==> src/rtl/stopwatch_ctrl_dp.sv <==
// Stopwatch control FSM and binary hh:mm:ss.cc time datapath with a tick
// divider that pauses (not resets) while stopped and selectable count direction.
module stopwatch_ctrl_dp #(
    parameter int CLK_FREQ = 100_000_000,
    parameter int TICK_HZ  = 100
) (
    input  logic       clk,
    input  logic       rst,
    input  logic       i_run_stop,
    input  logic       i_clear,
    input  logic       i_up,
    input  logic       i_down,
    output logic [6:0] o_cc,
    output logic [5:0] o_sec,
    output logic [5:0] o_min,
    output logic [4:0] o_hour,
    output logic       o_run,
    output logic       o_dir
);

    localparam int DIV   = CLK_FREQ / TICK_HZ;
    localparam int DIV_W = (DIV > 1) ? $clog2(DIV) : 1;
    localparam logic [DIV_W-1:0] DIV_LAST = DIV_W'(DIV - 1);

    typedef enum logic [1:0] {
        S_STOP  = 2'd0,
        S_RUN   = 2'd1,
        S_CLEAR = 2'd2
    } state_t;

    state_t           state_q, state_d;
    logic [DIV_W-1:0] div_q, div_d;
    logic [6:0]       cc_q, cc_d;
    logic [5:0]       sec_q, sec_d;
    logic [5:0]       min_q, min_d;
    logic [4:0]       hour_q, hour_d;
    logic             run_q, run_d;
    logic             dir_q, dir_d;

    logic tick;
    logic cc_end, sec_end, min_end, hour_end;
    logic sec_adv, min_adv, hour_adv;

    // ---------------- control FSM ----------------
    always_ff @(posedge clk) begin
        if (rst) begin
            state_q <= S_STOP;
        end else begin
            state_q <= state_d;
        end
    end

    always_comb begin
        state_d = state_q;
        case (state_q)
            S_STOP: begin
                if (i_clear) begin
                    state_d = S_CLEAR;
                end else if (i_run_stop) begin
                    state_d = S_RUN;
                end
            end
            S_RUN: begin
                if (i_run_stop) begin
                    state_d = S_STOP;
                end
            end
            S_CLEAR: state_d = S_STOP;
            default: state_d = S_STOP;
        endcase
    end

    assign run_d = (state_d == S_RUN);

    // Simultaneous up/down pulses cancel and leave the direction as it was.
    always_comb begin
        dir_d = dir_q;
        if (i_up && !i_down) begin
            dir_d = 1'b0;
        end else if (i_down && !i_up) begin
            dir_d = 1'b1;
        end
    end

    // ---------------- tick divider ----------------
    assign tick = (state_q == S_RUN) && (div_q == DIV_LAST);

    always_comb begin
        div_d = div_q;
        if (state_q == S_CLEAR) begin
            div_d = '0;
        end else if (state_q == S_RUN) begin
            div_d = tick ? '0 : div_q + DIV_W'(1);
        end
    end

    // ---------------- time datapath ----------------
    // A field "ends" when its next step would wrap in the current direction.
    assign cc_end   = dir_q ? (cc_q == 7'd0)   : (cc_q == 7'd99);
    assign sec_end  = dir_q ? (sec_q == 6'd0)  : (sec_q == 6'd59);
    assign min_end  = dir_q ? (min_q == 6'd0)  : (min_q == 6'd59);
    assign hour_end = dir_q ? (hour_q == 5'd0) : (hour_q == 5'd23);

    assign sec_adv  = tick && cc_end;
    assign min_adv  = sec_adv && sec_end;
    assign hour_adv = min_adv && min_end;

    always_comb begin
        cc_d   = cc_q;
        sec_d  = sec_q;
        min_d  = min_q;
        hour_d = hour_q;
        if (state_q == S_CLEAR) begin
            cc_d   = '0;
            sec_d  = '0;
            min_d  = '0;
            hour_d = '0;
        end else begin
            if (tick) begin
                if (cc_end) begin
                    cc_d = dir_q ? 7'd99 : 7'd0;
                end else begin
                    cc_d = dir_q ? cc_q - 7'd1 : cc_q + 7'd1;
                end
            end
            if (sec_adv) begin
                if (sec_end) begin
                    sec_d = dir_q ? 6'd59 : 6'd0;
                end else begin
                    sec_d = dir_q ? sec_q - 6'd1 : sec_q + 6'd1;
                end
            end
            if (min_adv) begin
                if (min_end) begin
                    min_d = dir_q ? 6'd59 : 6'd0;
                end else begin
                    min_d = dir_q ? min_q - 6'd1 : min_q + 6'd1;
                end
            end
            if (hour_adv) begin
                if (hour_end) begin
                    hour_d = dir_q ? 5'd23 : 5'd0;
                end else begin
                    hour_d = dir_q ? hour_q - 5'd1 : hour_q + 5'd1;
                end
            end
        end
    end

    always_ff @(posedge clk) begin
        if (rst) begin
            div_q  <= '0;
            cc_q   <= '0;
            sec_q  <= '0;
            min_q  <= '0;
            hour_q <= '0;
            run_q  <= 1'b0;
            dir_q  <= 1'b0;
        end else begin
            div_q  <= div_d;
            cc_q   <= cc_d;
            sec_q  <= sec_d;
            min_q  <= min_d;
            hour_q <= hour_d;
            run_q  <= run_d;
            dir_q  <= dir_d;
        end
    end

    assign o_cc   = cc_q;
    assign o_sec  = sec_q;
    assign o_min  = min_q;
    assign o_hour = hour_q;
    assign o_run  = run_q;
    assign o_dir  = dir_q;

endmodule

==> config.mk <==
export PLATFORM = asap7
export DESIGN_NAME = stopwatch_ctrl_dp
export DESIGN_NICKNAME = d
export VERILOG_FILES = /design/src/rtl/stopwatch_ctrl_dp.sv
export SDC_FILE = /design/constraint.sdc
export NUM_CORES = 1
export LEC_CHECK = 0
export BUFFER_PORTS_ARGS = -buffer_cell BUFx2_ASAP7_75t_R
export CAP_MARGIN = 5
export CORE_ASPECT_RATIO = 1.75
export CORE_UTILIZATION = 60
export CORNER = BC
export DETAILED_ROUTE_END_ITERATION = 6
export PLACE_DENSITY = 0.82
export REMOVE_ABC_BUFFERS = 1
export SLEW_MARGIN = 15
export SYNTH_ARGS = -nofsm -noshare
export SYNTH_HDL_FRONTEND = slang
export SYNTH_SLANG_ARGS = --single-unit
==> constraint.sdc <==
# times in ps, capacitances in fF
create_clock -name clk -period 370 [get_ports clk]
set_input_delay 37 -clock clk [delete_from_list [all_inputs] [get_ports clk]]
set_output_delay 37 -clock clk [all_outputs]
set_load 0.5 [all_outputs]
==> out/results.ini, run 1 <==
[status]
outcome=complete, no violations

[logic_synthesis]
ys_ff_latch=47
synth_top_area_cell=DFFHQNx1
ys.flop_type=DFFHQNx1
synth_cell_type_count=39
avgSynthCellArea_um2=0.125
synth_area_leaders=DFFHQNx1 (29%), AND3x1 (4.5%), NAND2x1 (4.5%), AND4x1 (3.9%), AND2x2 (3.7%)
ys_seq_area_share_pct=29.3
synth.top_cell.area_share_pct=29.3
async_flop_share_pct=0
synthCells=375
netlist_area_um2=46.8
yosysWarnings=1

[cells_and_area]
final_common_cell=DFFHQNx1
antenna_cells=0
drive_gt1_share_pct=30.7
area_delta_synth_final_pct=8.26
final_cell_mix=DFFHQNx1 (47), INVx1 (38), BUFx2 (31)
layout.nets=400
nFillCells=416

[run]
cap_violations=0

[drt]
vias=3449
remaining_drc_errors=0
drt.antenna.violating_nets=0
viasPerCell=7.26
avgRoutedWirePerCell_um=1.90
drt_iter0_drc=51
drt_wl_total_um=901
drtPass1Iterations=4

[clocking]
clock_latency_ps=45
cts_tree=done
hold_buffers=0
clkTransAtPathRegs_ps=22
ctsRootBufferMaster=BUFx4
clockBufferDepth=2
post-cts-setup-buffers=0
cts_sinks=47
ctsHtreeMaxLevel=2
cts_inserted_buffers=5
cts_resized=0

[timing]
slew_viol_final=0
finalHoldViolCount=0
fmax_mhz=4080
finalSetupViolCount=0
slew_headroom_pct=65.3
rsz0062_at_grt=no
period_share_pct=66.2
tns_ps=0
period_needed_ps=245
worst_slew_pin_slew_ps=111
setup_ws_ps=125
skew_ps=3.71

[worst_setup_path]
crit_arrival_ps=279
r2r_end=o_cc[6]
start_kind=flop
rr_worst_depth=7
critPathRequiredTime_ps=405
reg2reg_slack_ps=125
crit_path_end_kind=flop
r2r_start=o_dir
critPathMaxFanout=21
crit_type=flop to flop

[global_routing]
gr-total-overflow=0
top_usage_layer=M3
use_m2_pct=17.8
grt_max_degree=40
grt_pass1_vias=3349
m4_usage_pct=2.02
grt_pass1_wl_um=1510
track_usage_pct=9.50
gr-usage-m3_pct=23.1

[floorplanning]
fp.coreArea_um2=75.3
rows=42
fp.dieH_um=13.7
ioPinCount=32
fp.dieW_um=8.68
start_util_pct=62.1
die_area_um2=119

[min_path]
hold_end=state_q[1]
hold_class=input pin to flop
hp-start=i_clear
holdPathStages=2

[place]
place.gp.congestion=0.555
post-dp-hpwl_um=673
io_buffers=31
dp_slack_ps=127

[power]
ir_worst_vdd_v=0.00256
p_leak_nw=32.0
p_per_area_nw_per_um2=6970

==> worst max-delay path: stages (launching register included) <==
cell and delay, ps:
DFFHQNx1 43, INVx2 36, FAx1 45, OR4x1 32, AND2x2 17, OA21x2 17, OR5x1 35, NAND3x1 10
==> final cells by class <==
cell class / count / area (um^2) / area share, %
clock buffer: 6 / 0.744 / 1.47
clock inverter: 2 / 0.175 / 0.345
inverter: 40 / 1.78 / 3.51
multi-input combinational: 264 / 29.5 / 58.1
sequential: 47 / 13.7 / 27.1
tap: 84 / 2.45 / 4.84
timing repair buffer: 32 / 2.35 / 4.63
==> power breakdown <==
| group | leakage (nW) | switching, W | internal (W) |
|---|---|---|---|
| sequential | 7.75 | 0.00000137 | 0.000191 |
| clock | 0.739 | 0.0000694 | 0.0000546 |
| combinational | 23.5 | 0.0000223 | 0.0000145 |
| total | 32.0 | 0.0000931 | 0.000260 |
==> logic make-up after synthesis <==
logic type	share of synthesized area [%]
AND/OR/NAND/NOR	36.4
AO/OA/AOI/OAI	18.7
buffers and inverters	7.76
flip-flops	29.3
XOR/XNOR	5.83
adder cells (fa/ha/maj)	2.03
==> sequential cells by signal, summed over array words and instances (netlist names) <==
signal and count:
state_q 2, div_q 20, o_hour 5, o_dir 1
o_min 6, o_cc 7, o_sec 6
==> metal layers <==
layer,vias to the layer above,wire length (um)
M1,1378,-
M2,1875,291
M3,169,534
M4,27,56
M5,0,19
M6,0,0
M7,-,0
==> synthesized netlist by cell type (5+ instances only) <==
master	instances
AND2x2	20
AND3x1	24
AND4x1	18
AND5x1	8
AO21x1	13
AOI21x1	5
BUFx2	21
DFFHQNx1	47
INVx1	38
NAND2x1	24
NOR2x1	6
OA211x2	6
OA21x2	12
OAI21x1	15
OR2x2	9
OR3x1	20
OR4x1	17
OR5x1	14
XNOR2x2	7
XOR2x2	10
==> worst max-delay path by stage <==
stage	end	slack, ps	startpoint	depth (start not counted)
detailed placement	o_cc[6]	127	o_dir	7
floorplan	o_cc[6]	54	o_dir	7
global placement	o_cc[6]	131	o_dir	7
CTS	o_cc[6]	126	o_dir	7
finish	o_cc[6]	125	o_dir	7
global route	o_cc[6]	116	o_dir	7
==> metrics by stage <==
stage | hold WS [ps] | std cells | cell area (um^2) | util (%) | total power (W)
after detailed placement | 45.6 | 467 | 49.7 | 66.0 | 0.000237
after CTS | 3.18 | 475 | 50.7 | 67.2 | 0.000353
after global placement | 45.5 | 467 | 49.7 | 66.0 | 0.000237
final | 3.18 | 475 | 50.7 | 67.2 | 0.000353
after floorplan | 37.7 | 351 | 44.9 | - | 0.000231
after global routing | 2.75 | 475 | 50.7 | 67.2 | 0.000360
Power figures use the tool's default switching activity.
==> run 2, diff against run 1 <==
CORE_UTILIZATION = 54   (was 60)
PLACE_DENSITY = 0.78   (was 0.82)
clock period = 200 ps   (was 370 ps; I/O delays follow)
==> run 2 against run 1 <==
The run now ends with negative setup slack unresolved. Clock skew shrank 0.86 ps. Worst setup slack lost 130 ps. Fmax grew 17%. Largest power group unchanged. Non-clock buffer count grew 114. Combinational power grew to 2.6 times the previous value. First-iteration DRC count shrank 49%. Largest cell class unchanged. Wire length grew 22%. Cell count grew 25%. Clock power grew 57%. Critical endpoint is now o_cc[5]. Clock-buffer cell count is the same. Hold slack lost 0.66 ps. Critical path depth is the same.
==> out/results.ini, run 2 (same netlist as run 1, synthesis figures left out) <==
[global_routing]
gr-total-overflow=0  ; unchanged
track_usage_pct=10.6  ; +1.1 points
grt_pass1_wl_um=1770  ; +17%
grt_pass1_vias=3936  ; +18%
grt_max_degree=17  ; -57%

[place]
io_buffers=31  ; unchanged
placed_area_um2=58.3  ; +17%
dp_slack_ps=-13.8  ; -141 ps
dpl.cell_count=566  ; +21%
post-dp-hpwl_um=840  ; +25%
place.gp.congestion=0.585  ; +5.3%

[clocking]
cts_inserted_buffers=5  ; unchanged
cts_sinks=47  ; unchanged
clkTransAtPathRegs_ps=20  ; -2 ps
ctsHtreeMaxLevel=2  ; unchanged
clockBufferDepth=2  ; unchanged
clock_latency_ps=44  ; about the same
ctsRootBufferMaster=BUFx4
cts_tree=done

[timing]
period_share_pct=104  ; +38 points
rsz0062_at_grt=yes
finalHoldViolCount=0  ; unchanged
worst_slew_pin_slew_ps=70.5  ; -40.6 ps
slew_viol_final=0  ; unchanged
finalSetupViolCount=16  ; +16
fmax_mhz=4800  ; +17%
setup_ws_ps=-8.42  ; -134 ps
period_needed_ps=208  ; -36.4 ps
skew_ps=2.85  ; -0.863 ps
slew_headroom_pct=78.0  ; +13 points
fin_hold_ws_ps=2.52  ; -0.660 ps

[cells_and_area]
final_common_cell=BUFx3
antenna_cells=0  ; unchanged
multi_input_area_um2=30.3  ; +3.0%
drive_gt1_share_pct=49.0  ; +18 points
finalInstanceArea_um2=62.0  ; +22%
largest_reg_flops=20  ; unchanged
seqCellArea_um2=13.7  ; +0.21%
nFillCells=433  ; +4.1%
layout.nets=515  ; +29%
final_cell_mix=BUFx3 (102), DFFHQNx1 (45), INVx1 (36), BUFx2 (36), NAND2x1 (23)
area_delta_synth_final_pct=32.5
top_register=div_q
final_cells=596  ; +25%

[power]
pwr-share-seq_pct=54.8  ; +0.3 points
p_int_w=0.000473  ; +82%
p_per_area_nw_per_um2=10400  ; +50%
p_clk_share_pct=30.1  ; -5.0 points
total_power_w=0.000647  ; +83%
p_comb_share_pct=15.0  ; +4.6 points
ir_worst_vdd_v=0.00446  ; +74%
power.switching_w=0.000174  ; +87%
p_leak_nw=48.2  ; +51%
sw_frac_of_total_pct=26.9  ; +0.58 points

[worst_setup_path]
crit_path_end_kind=flop
r2r_end=o_cc[5]
cp-startpoint=o_dir
start_kind=flop
r2r_start=o_dir
reg2reg_slack_ps=-8  ; -134 ps
crit_arrival_ps=242  ; -38 ps
critPathMaxFanout=11  ; -48%
rr_worst_depth=7  ; unchanged
crit_buf_inv=2  ; +1
crit_slowest_cell=DFFHQNx1
crit_type=flop to flop
critPathRequiredTime_ps=233  ; -171 ps
crit_path_max_incr_delay_ps=43  ; -2 ps
cpLargestDelayFamily=simple AND/OR/NAND/NOR gates
cp_cell_sequence=BUFx3, BUFx4f, AND2x2, AO221x1, XNOR2x2, OR4x1, NAND3x1

[floorplanning]
fp.dieW_um=9.04  ; +4.2%
rows=45  ; +7.1%
start_util_pct=55.3  ; -6.8 points
fp.coreArea_um2=84.6  ; +12%
die_area_um2=129  ; +9.0%
ioPinCount=32  ; unchanged
fp.dieH_um=14.3  ; +4.6%

[drt]
viasPerCell=6.88  ; -5.2%
routed-wl-m3_um=659  ; +23%
drt_wl_total_um=1100  ; +22%
drt.antenna.violating_nets=0  ; unchanged
wl_m2_um=323  ; +11%
remaining_drc_errors=0  ; unchanged
drtPass1Iterations=4  ; unchanged
avgRoutedWirePerCell_um=1.84  ; -3.1%
wl_m4_um=69  ; +23%
drt_iter0_drc=26  ; -49%
vias=4102  ; +19%

[status]
outcome=finished, violations left
violations=negative setup slack

[min_path]
hold_end=state_q[0]
hp-start=i_run_stop
hold_class=input pin to flop
holdPathStages=3  ; +1

[run]
cap_violations=0  ; unchanged

## run 2: cell count changes in the layout (fill, tap and decap cells not counted), moves of 2 or more
cell and delta:
AND2x2 -2, AND2x4 +2, AND3x1 -2, AND3x4 +2
BUFx2 +5, BUFx3 +101, BUFx6f +8, DFFHQNx1 -2
DFFHQNx2 +2, INVx1 -2, INVx2 +2, OR3x2 +2
## run 2: power groups by stage
stage,combinational [W],clock [W],sequential [W]
final,0.0000974,0.000195,0.000355
after global routing,0.000100,0.000205,0.000355
after CTS,0.0000937,0.000195,0.000355
after detailed placement,0.0000887,0,0.000369
after global placement,0.0000877,0,0.000369
after floorplan,0.0000535,0,0.000374
## run 2: repair_timing
item / in CTS / in global routing
gates cloned: 1 / 0
resized for setup: 16 / 4
pin swaps: 23 / 26
endpoints found under the setup margin: 18 / 25
setup buffers: 6 / 11
endpoints found under the hold margin: 1 / 1
hold buffers: 3 / 1
## run 2: worst max-delay path by stage
stage	end	depth (start not counted)	slack, ps
2_1_floorplan	o_cc[6]	7	-116
3_3_place_gp	o_min[5]	5	-11
3_5_place_dp	o_min[5]	5	-14
4_1_cts	o_cc[5]	7	-5
5_1_grt	o_cc[5]	7	-14
6_report	o_cc[5]	7	-8
## run 2: worst register-to-register path: stages (launching register included)
cell,delay [ps]
DFFHQNx1,43
BUFx3,24
BUFx4f,25
AND2x2,19
AO221x1,23
XNOR2x2,19
OR4x1,29
NAND3x1,16
## run 2: metrics by stage
stage	TNS (ps)	util, %
floorplan	-1933	-
global placement	-112	68.9
detailed placement	-149	68.9
CTS	-35.5	71.9
global route	-145	73.2
finish	-74.7	73.2
## run 2: final cells by class
cell class	instances	share of cell area (%)
Multi-Input combinational cell	265	48.9
Sequential cell	47	22.2
Timing Repair Buffer	146	20.6
Tap cell	90	4.23
Inverter	40	2.92
Clock buffer	6	0.941
Clock inverter	2	0.235
## run 2: routing by layer
metal	share of wire, %	GRT usage [%]	vias up
M7	0	0	-
M3	60	26.2	244
M2	29	18.9	2205
M5	4.0	2.96	0
M1	-	-	1609
M6	0	0	0
M4	6.3	1.94	44
==> run 3, diff against run 2 <==
ABC_AREA = 1   (was default)
CORE_UTILIZATION = 55   (was 54)
PLACE_DENSITY = 0.79   (was 0.78)
==> run 3 against run 2 <==
The run now ends clean. Critical path depth up 3. Hold slack got worse by 0.28 ps. Global-route usage shrank 1.1 points. Design area grew 7.0%. Wire length is 0.64% lower. Critical endpoint is now o_min[4].
==> out/results.ini, run 3 <==
[timing]
slew_headroom_pct=82.8  ; +4.9 points
period_needed_ps=197  ; -11.2 ps
slew_viol_final=0  ; unchanged
rsz0062_at_grt=yes
finalSetupViolCount=0  ; -16
skew_ps=4.37  ; +1.52 ps
setup_ws_ps=2.82  ; +11.2 ps
worst_slew_pin_slew_ps=54.9  ; -15.6 ps
fmax_mhz=5070  ; +5.7%
finalHoldViolCount=0  ; unchanged
period_share_pct=98.6  ; -5.6 points
fin_hold_ws_ps=2.24  ; -0.281 ps

[cells_and_area]
layout.nets=575  ; +12%
finalInstanceArea_um2=66.3  ; +7.0%
antenna_cells=0  ; unchanged
final_common_cell=INVx1
final_cells=661  ; +11%
area_delta_synth_final_pct=21.2
final_cell_mix=INVx1 (73), NOR2x1 (66), NAND2x1 (57)
nFillCells=504  ; +16%
top_register=div_q
drive_gt1_share_pct=34.9  ; -14 points
largest_reg_flops=20  ; unchanged

[logic_synthesis]
synthAdderAreaFrac_pct=1.49  ; -0.53 points
synth.most_common_cell=INVx1
synth_cell_type_count=33  ; -15%
synth_comb_area_leader=simple AND/OR/NAND/NOR gates
synth_area_leaders=DFFHQNx1 (25%), NOR2x1 (11%), NAND2x1 (8.9%), INVx1 (5.8%), AOI21x1 (5.5%)
async_flop_share_pct=0  ; unchanged
ys_seq_area_share_pct=25.0  ; -4.3 points
synthCells=470  ; +25%
yosysWarnings=1  ; unchanged
synth_xor_area_share_pct=6.47  ; +0.64 points
synth_top_area_cell=DFFHQNx1
netlist_area_um2=54.7  ; +17%
synth.top_cell.area_share_pct=25.0  ; -4.3 points
ys.flop_type=DFFHQNx1
synthSimpleGateAreaFrac_pct=39.5  ; +3.2 points
ys_ff_latch=47  ; unchanged
avgSynthCellArea_um2=0.116  ; -6.6%
ys_top_cells_by_count=INVx1 (73), NOR2x1 (66), NAND2x1 (56)
synth_compound_area_share_pct=19.5  ; +0.74 points

[worst_setup_path]
cp_cell_sequence=INVx4, BUFx6f, FAx1, INVx1, NAND2x1, OAI21x1, XNOR2x2, OAI21x1, NAND2x1, AOI21x1
crit_path_max_incr_delay_ps=53  ; +10 ps
crit_arrival_ps=231  ; -11 ps
cpLargestDelayFamily=flip-flops
crit_slowest_cell=DFFHQNx2
crit_type=flop to flop
critPathMaxFanout=6  ; -5
start_kind=flop
crit_path_end_kind=flop
reg2reg_slack_ps=3  ; +11 ps
crit_buf_inv=3  ; +1
critPathRequiredTime_ps=233  ; about the same

[floorplanning]
fp.dieH_um=15.2  ; +6.2%
start_util_pct=56.3  ; +1.0 points
die_area_um2=145  ; +12%
ioPinCount=32  ; unchanged
rows=48  ; +6.7%
fp.dieW_um=9.54  ; +5.6%
fp.coreArea_um2=97.3  ; +15%

[power]
p_comb_share_pct=16.1  ; +1.1 points
sw_frac_of_total_pct=26.7  ; -0.22 points
p_per_area_nw_per_um2=10500  ; +0.52%
power.switching_w=0.000186  ; +6.7%
ir_worst_vdd_v=0.00543  ; +22%
pwr-share-seq_pct=51.3  ; -3.5 points
p_leak_nw=45.8  ; -5.0%
p_clk_share_pct=32.6  ; +2.5 points
p_int_w=0.000510  ; +7.9%

[drt]
drt_wl_total_um=1090  ; -0.64%
routed-wl-m3_um=689  ; +4.6%
viasPerCell=6.01  ; -13%
drt_iter0_drc=33  ; +27%
wl_m4_um=56  ; -19%
vias=3972  ; -3.2%
drt.antenna.violating_nets=0  ; unchanged
drtPass1Iterations=5  ; +1
wl_m2_um=313  ; -3.1%
avgRoutedWirePerCell_um=1.65  ; -10%
remaining_drc_errors=0  ; unchanged

[clocking]
cts_tree=done
ctsHtreeMaxLevel=2  ; unchanged
clock_latency_ps=45  ; about the same
cts_sinks=47  ; unchanged
cts_inserted_buffers=5  ; unchanged
ctsRootBufferMaster=BUFx4
clkTransAtPathRegs_ps=21  ; about the same
clockBufferDepth=2  ; unchanged

[run]
cap_violations=0  ; unchanged

[global_routing]
gr-total-overflow=0  ; unchanged
track_usage_pct=9.53  ; -1.1 points
grt_pass1_wl_um=1750  ; -1.5%
grt_pass1_vias=3990  ; +1.4%
grt_max_degree=22  ; +5

[place]
post-dp-hpwl_um=899  ; +7.0%
place.gp.congestion=0.547  ; -6.4%
io_buffers=31  ; unchanged
dp_slack_ps=-6.42  ; +7.39 ps
placed_area_um2=64.1  ; +9.8%
dpl.cell_count=642  ; +13%

[min_path]
hold_class=input pin to flop

[status]
outcome=complete, no violations

==> run 3: cell count changes in the layout (fill, tap and decap cells not counted), sizes merged, moves of 7 or more <==
cell   before  now
NAND2      25   63
BUF       152  104
INV        42   78
AND4       18    1
AO21       13   22
AND5        8    0
XOR2       10   17
AOI21       5   26
OR4        19    3
OR3        24    1
OR5        14    0
NOR2        6   75
NAND3       4   17
==> run 3: cell type report <==
cell class / count / area (um^2) / area share [%]
multi-input cells: 336 / 36.9 / 55.6
inverters: 78 / 3.56 / 5.36
repair buffers: 97 / 8.49 / 12.8
well taps: 96 / 2.80 / 4.22
flip-flops and latches: 47 / 13.7 / 20.7
clock buffers: 7 / 0.860 / 1.30
==> run 3: metal layers <==
layer | share of wire [%] | global-route usage [%] | up-vias
M4 | 5.1 | 1.70 | 23
M3 | 63 | 25.3 | 128
M2 | 29 | 15.1 | 2157
M7 | 0 | 0 | -
M1 | - | - | 1664
M5 | 2.7 | 2.68 | 0
M6 | 0 | 0 | 0
==> run 3: final timing paths <==
path / from / end / cells after the start
setup reg to reg: o_dir / o_min[4] / 10
hold reg to reg: o_cc[1] / o_cc[1] / 1
hold / removal: i_up / o_dir / 3
setup / recovery: o_dir / o_min[4] / 10
==> run 3: kinds of logic after synthesis <==
logic type	Yosys count
xor+xnor	22
simple gates	213
fa+ha+maj	4
flops	47
compound gates	96
buf+inv	88
==> run 3: power groups by stage <==
stage / sequential (W) / clock [W] / combinational, W
2_1_floorplan: 0.000375 / 0 / 0.0000752
3_3_place_gp: 0.000372 / 0 / 0.000103
3_5_place_dp: 0.000372 / 0 / 0.000104
4_1_cts: 0.000358 / 0.000227 / 0.000107
5_1_grt: 0.000358 / 0.000238 / 0.000116
6_report: 0.000357 / 0.000227 / 0.000112
==> run 3: worst reg2reg max path: stages, from the launching register on <==
cell and delay [ps]:
DFFHQNx2 53, INVx4 13, BUFx6f 18, FAx1 15, INVx1 13, NAND2x1 11
OAI21x1 11, XNOR2x2 26, OAI21x1 9, NAND2x1 8, AOI21x1 9
==> run 3: repair_timing <==
| item | in CTS | in global routing |
|---|---|---|
| hold endpoints to repair | 3 | 0 |
| setup buffers | 1 | 5 |
| setup endpoints to repair | 9 | 14 |
| hold buffers | 5 | 0 |
| gates resized for setup | 2 | 7 |
| pin swaps | 0 | 4 |
| cloned | 0 | 1 |
==> run 3: stage by stage <==
stage	utilization, %	setup TNS [ps]	total power [W]
floorplan	-	-2314	0.000451
global placement	65.9	-5.73	0.000475
detailed placement	65.9	-18.2	0.000475
CTS	67.3	0	0.000692
global route	68.2	-0.700	0.000711
finish	68.2	0	0.000697
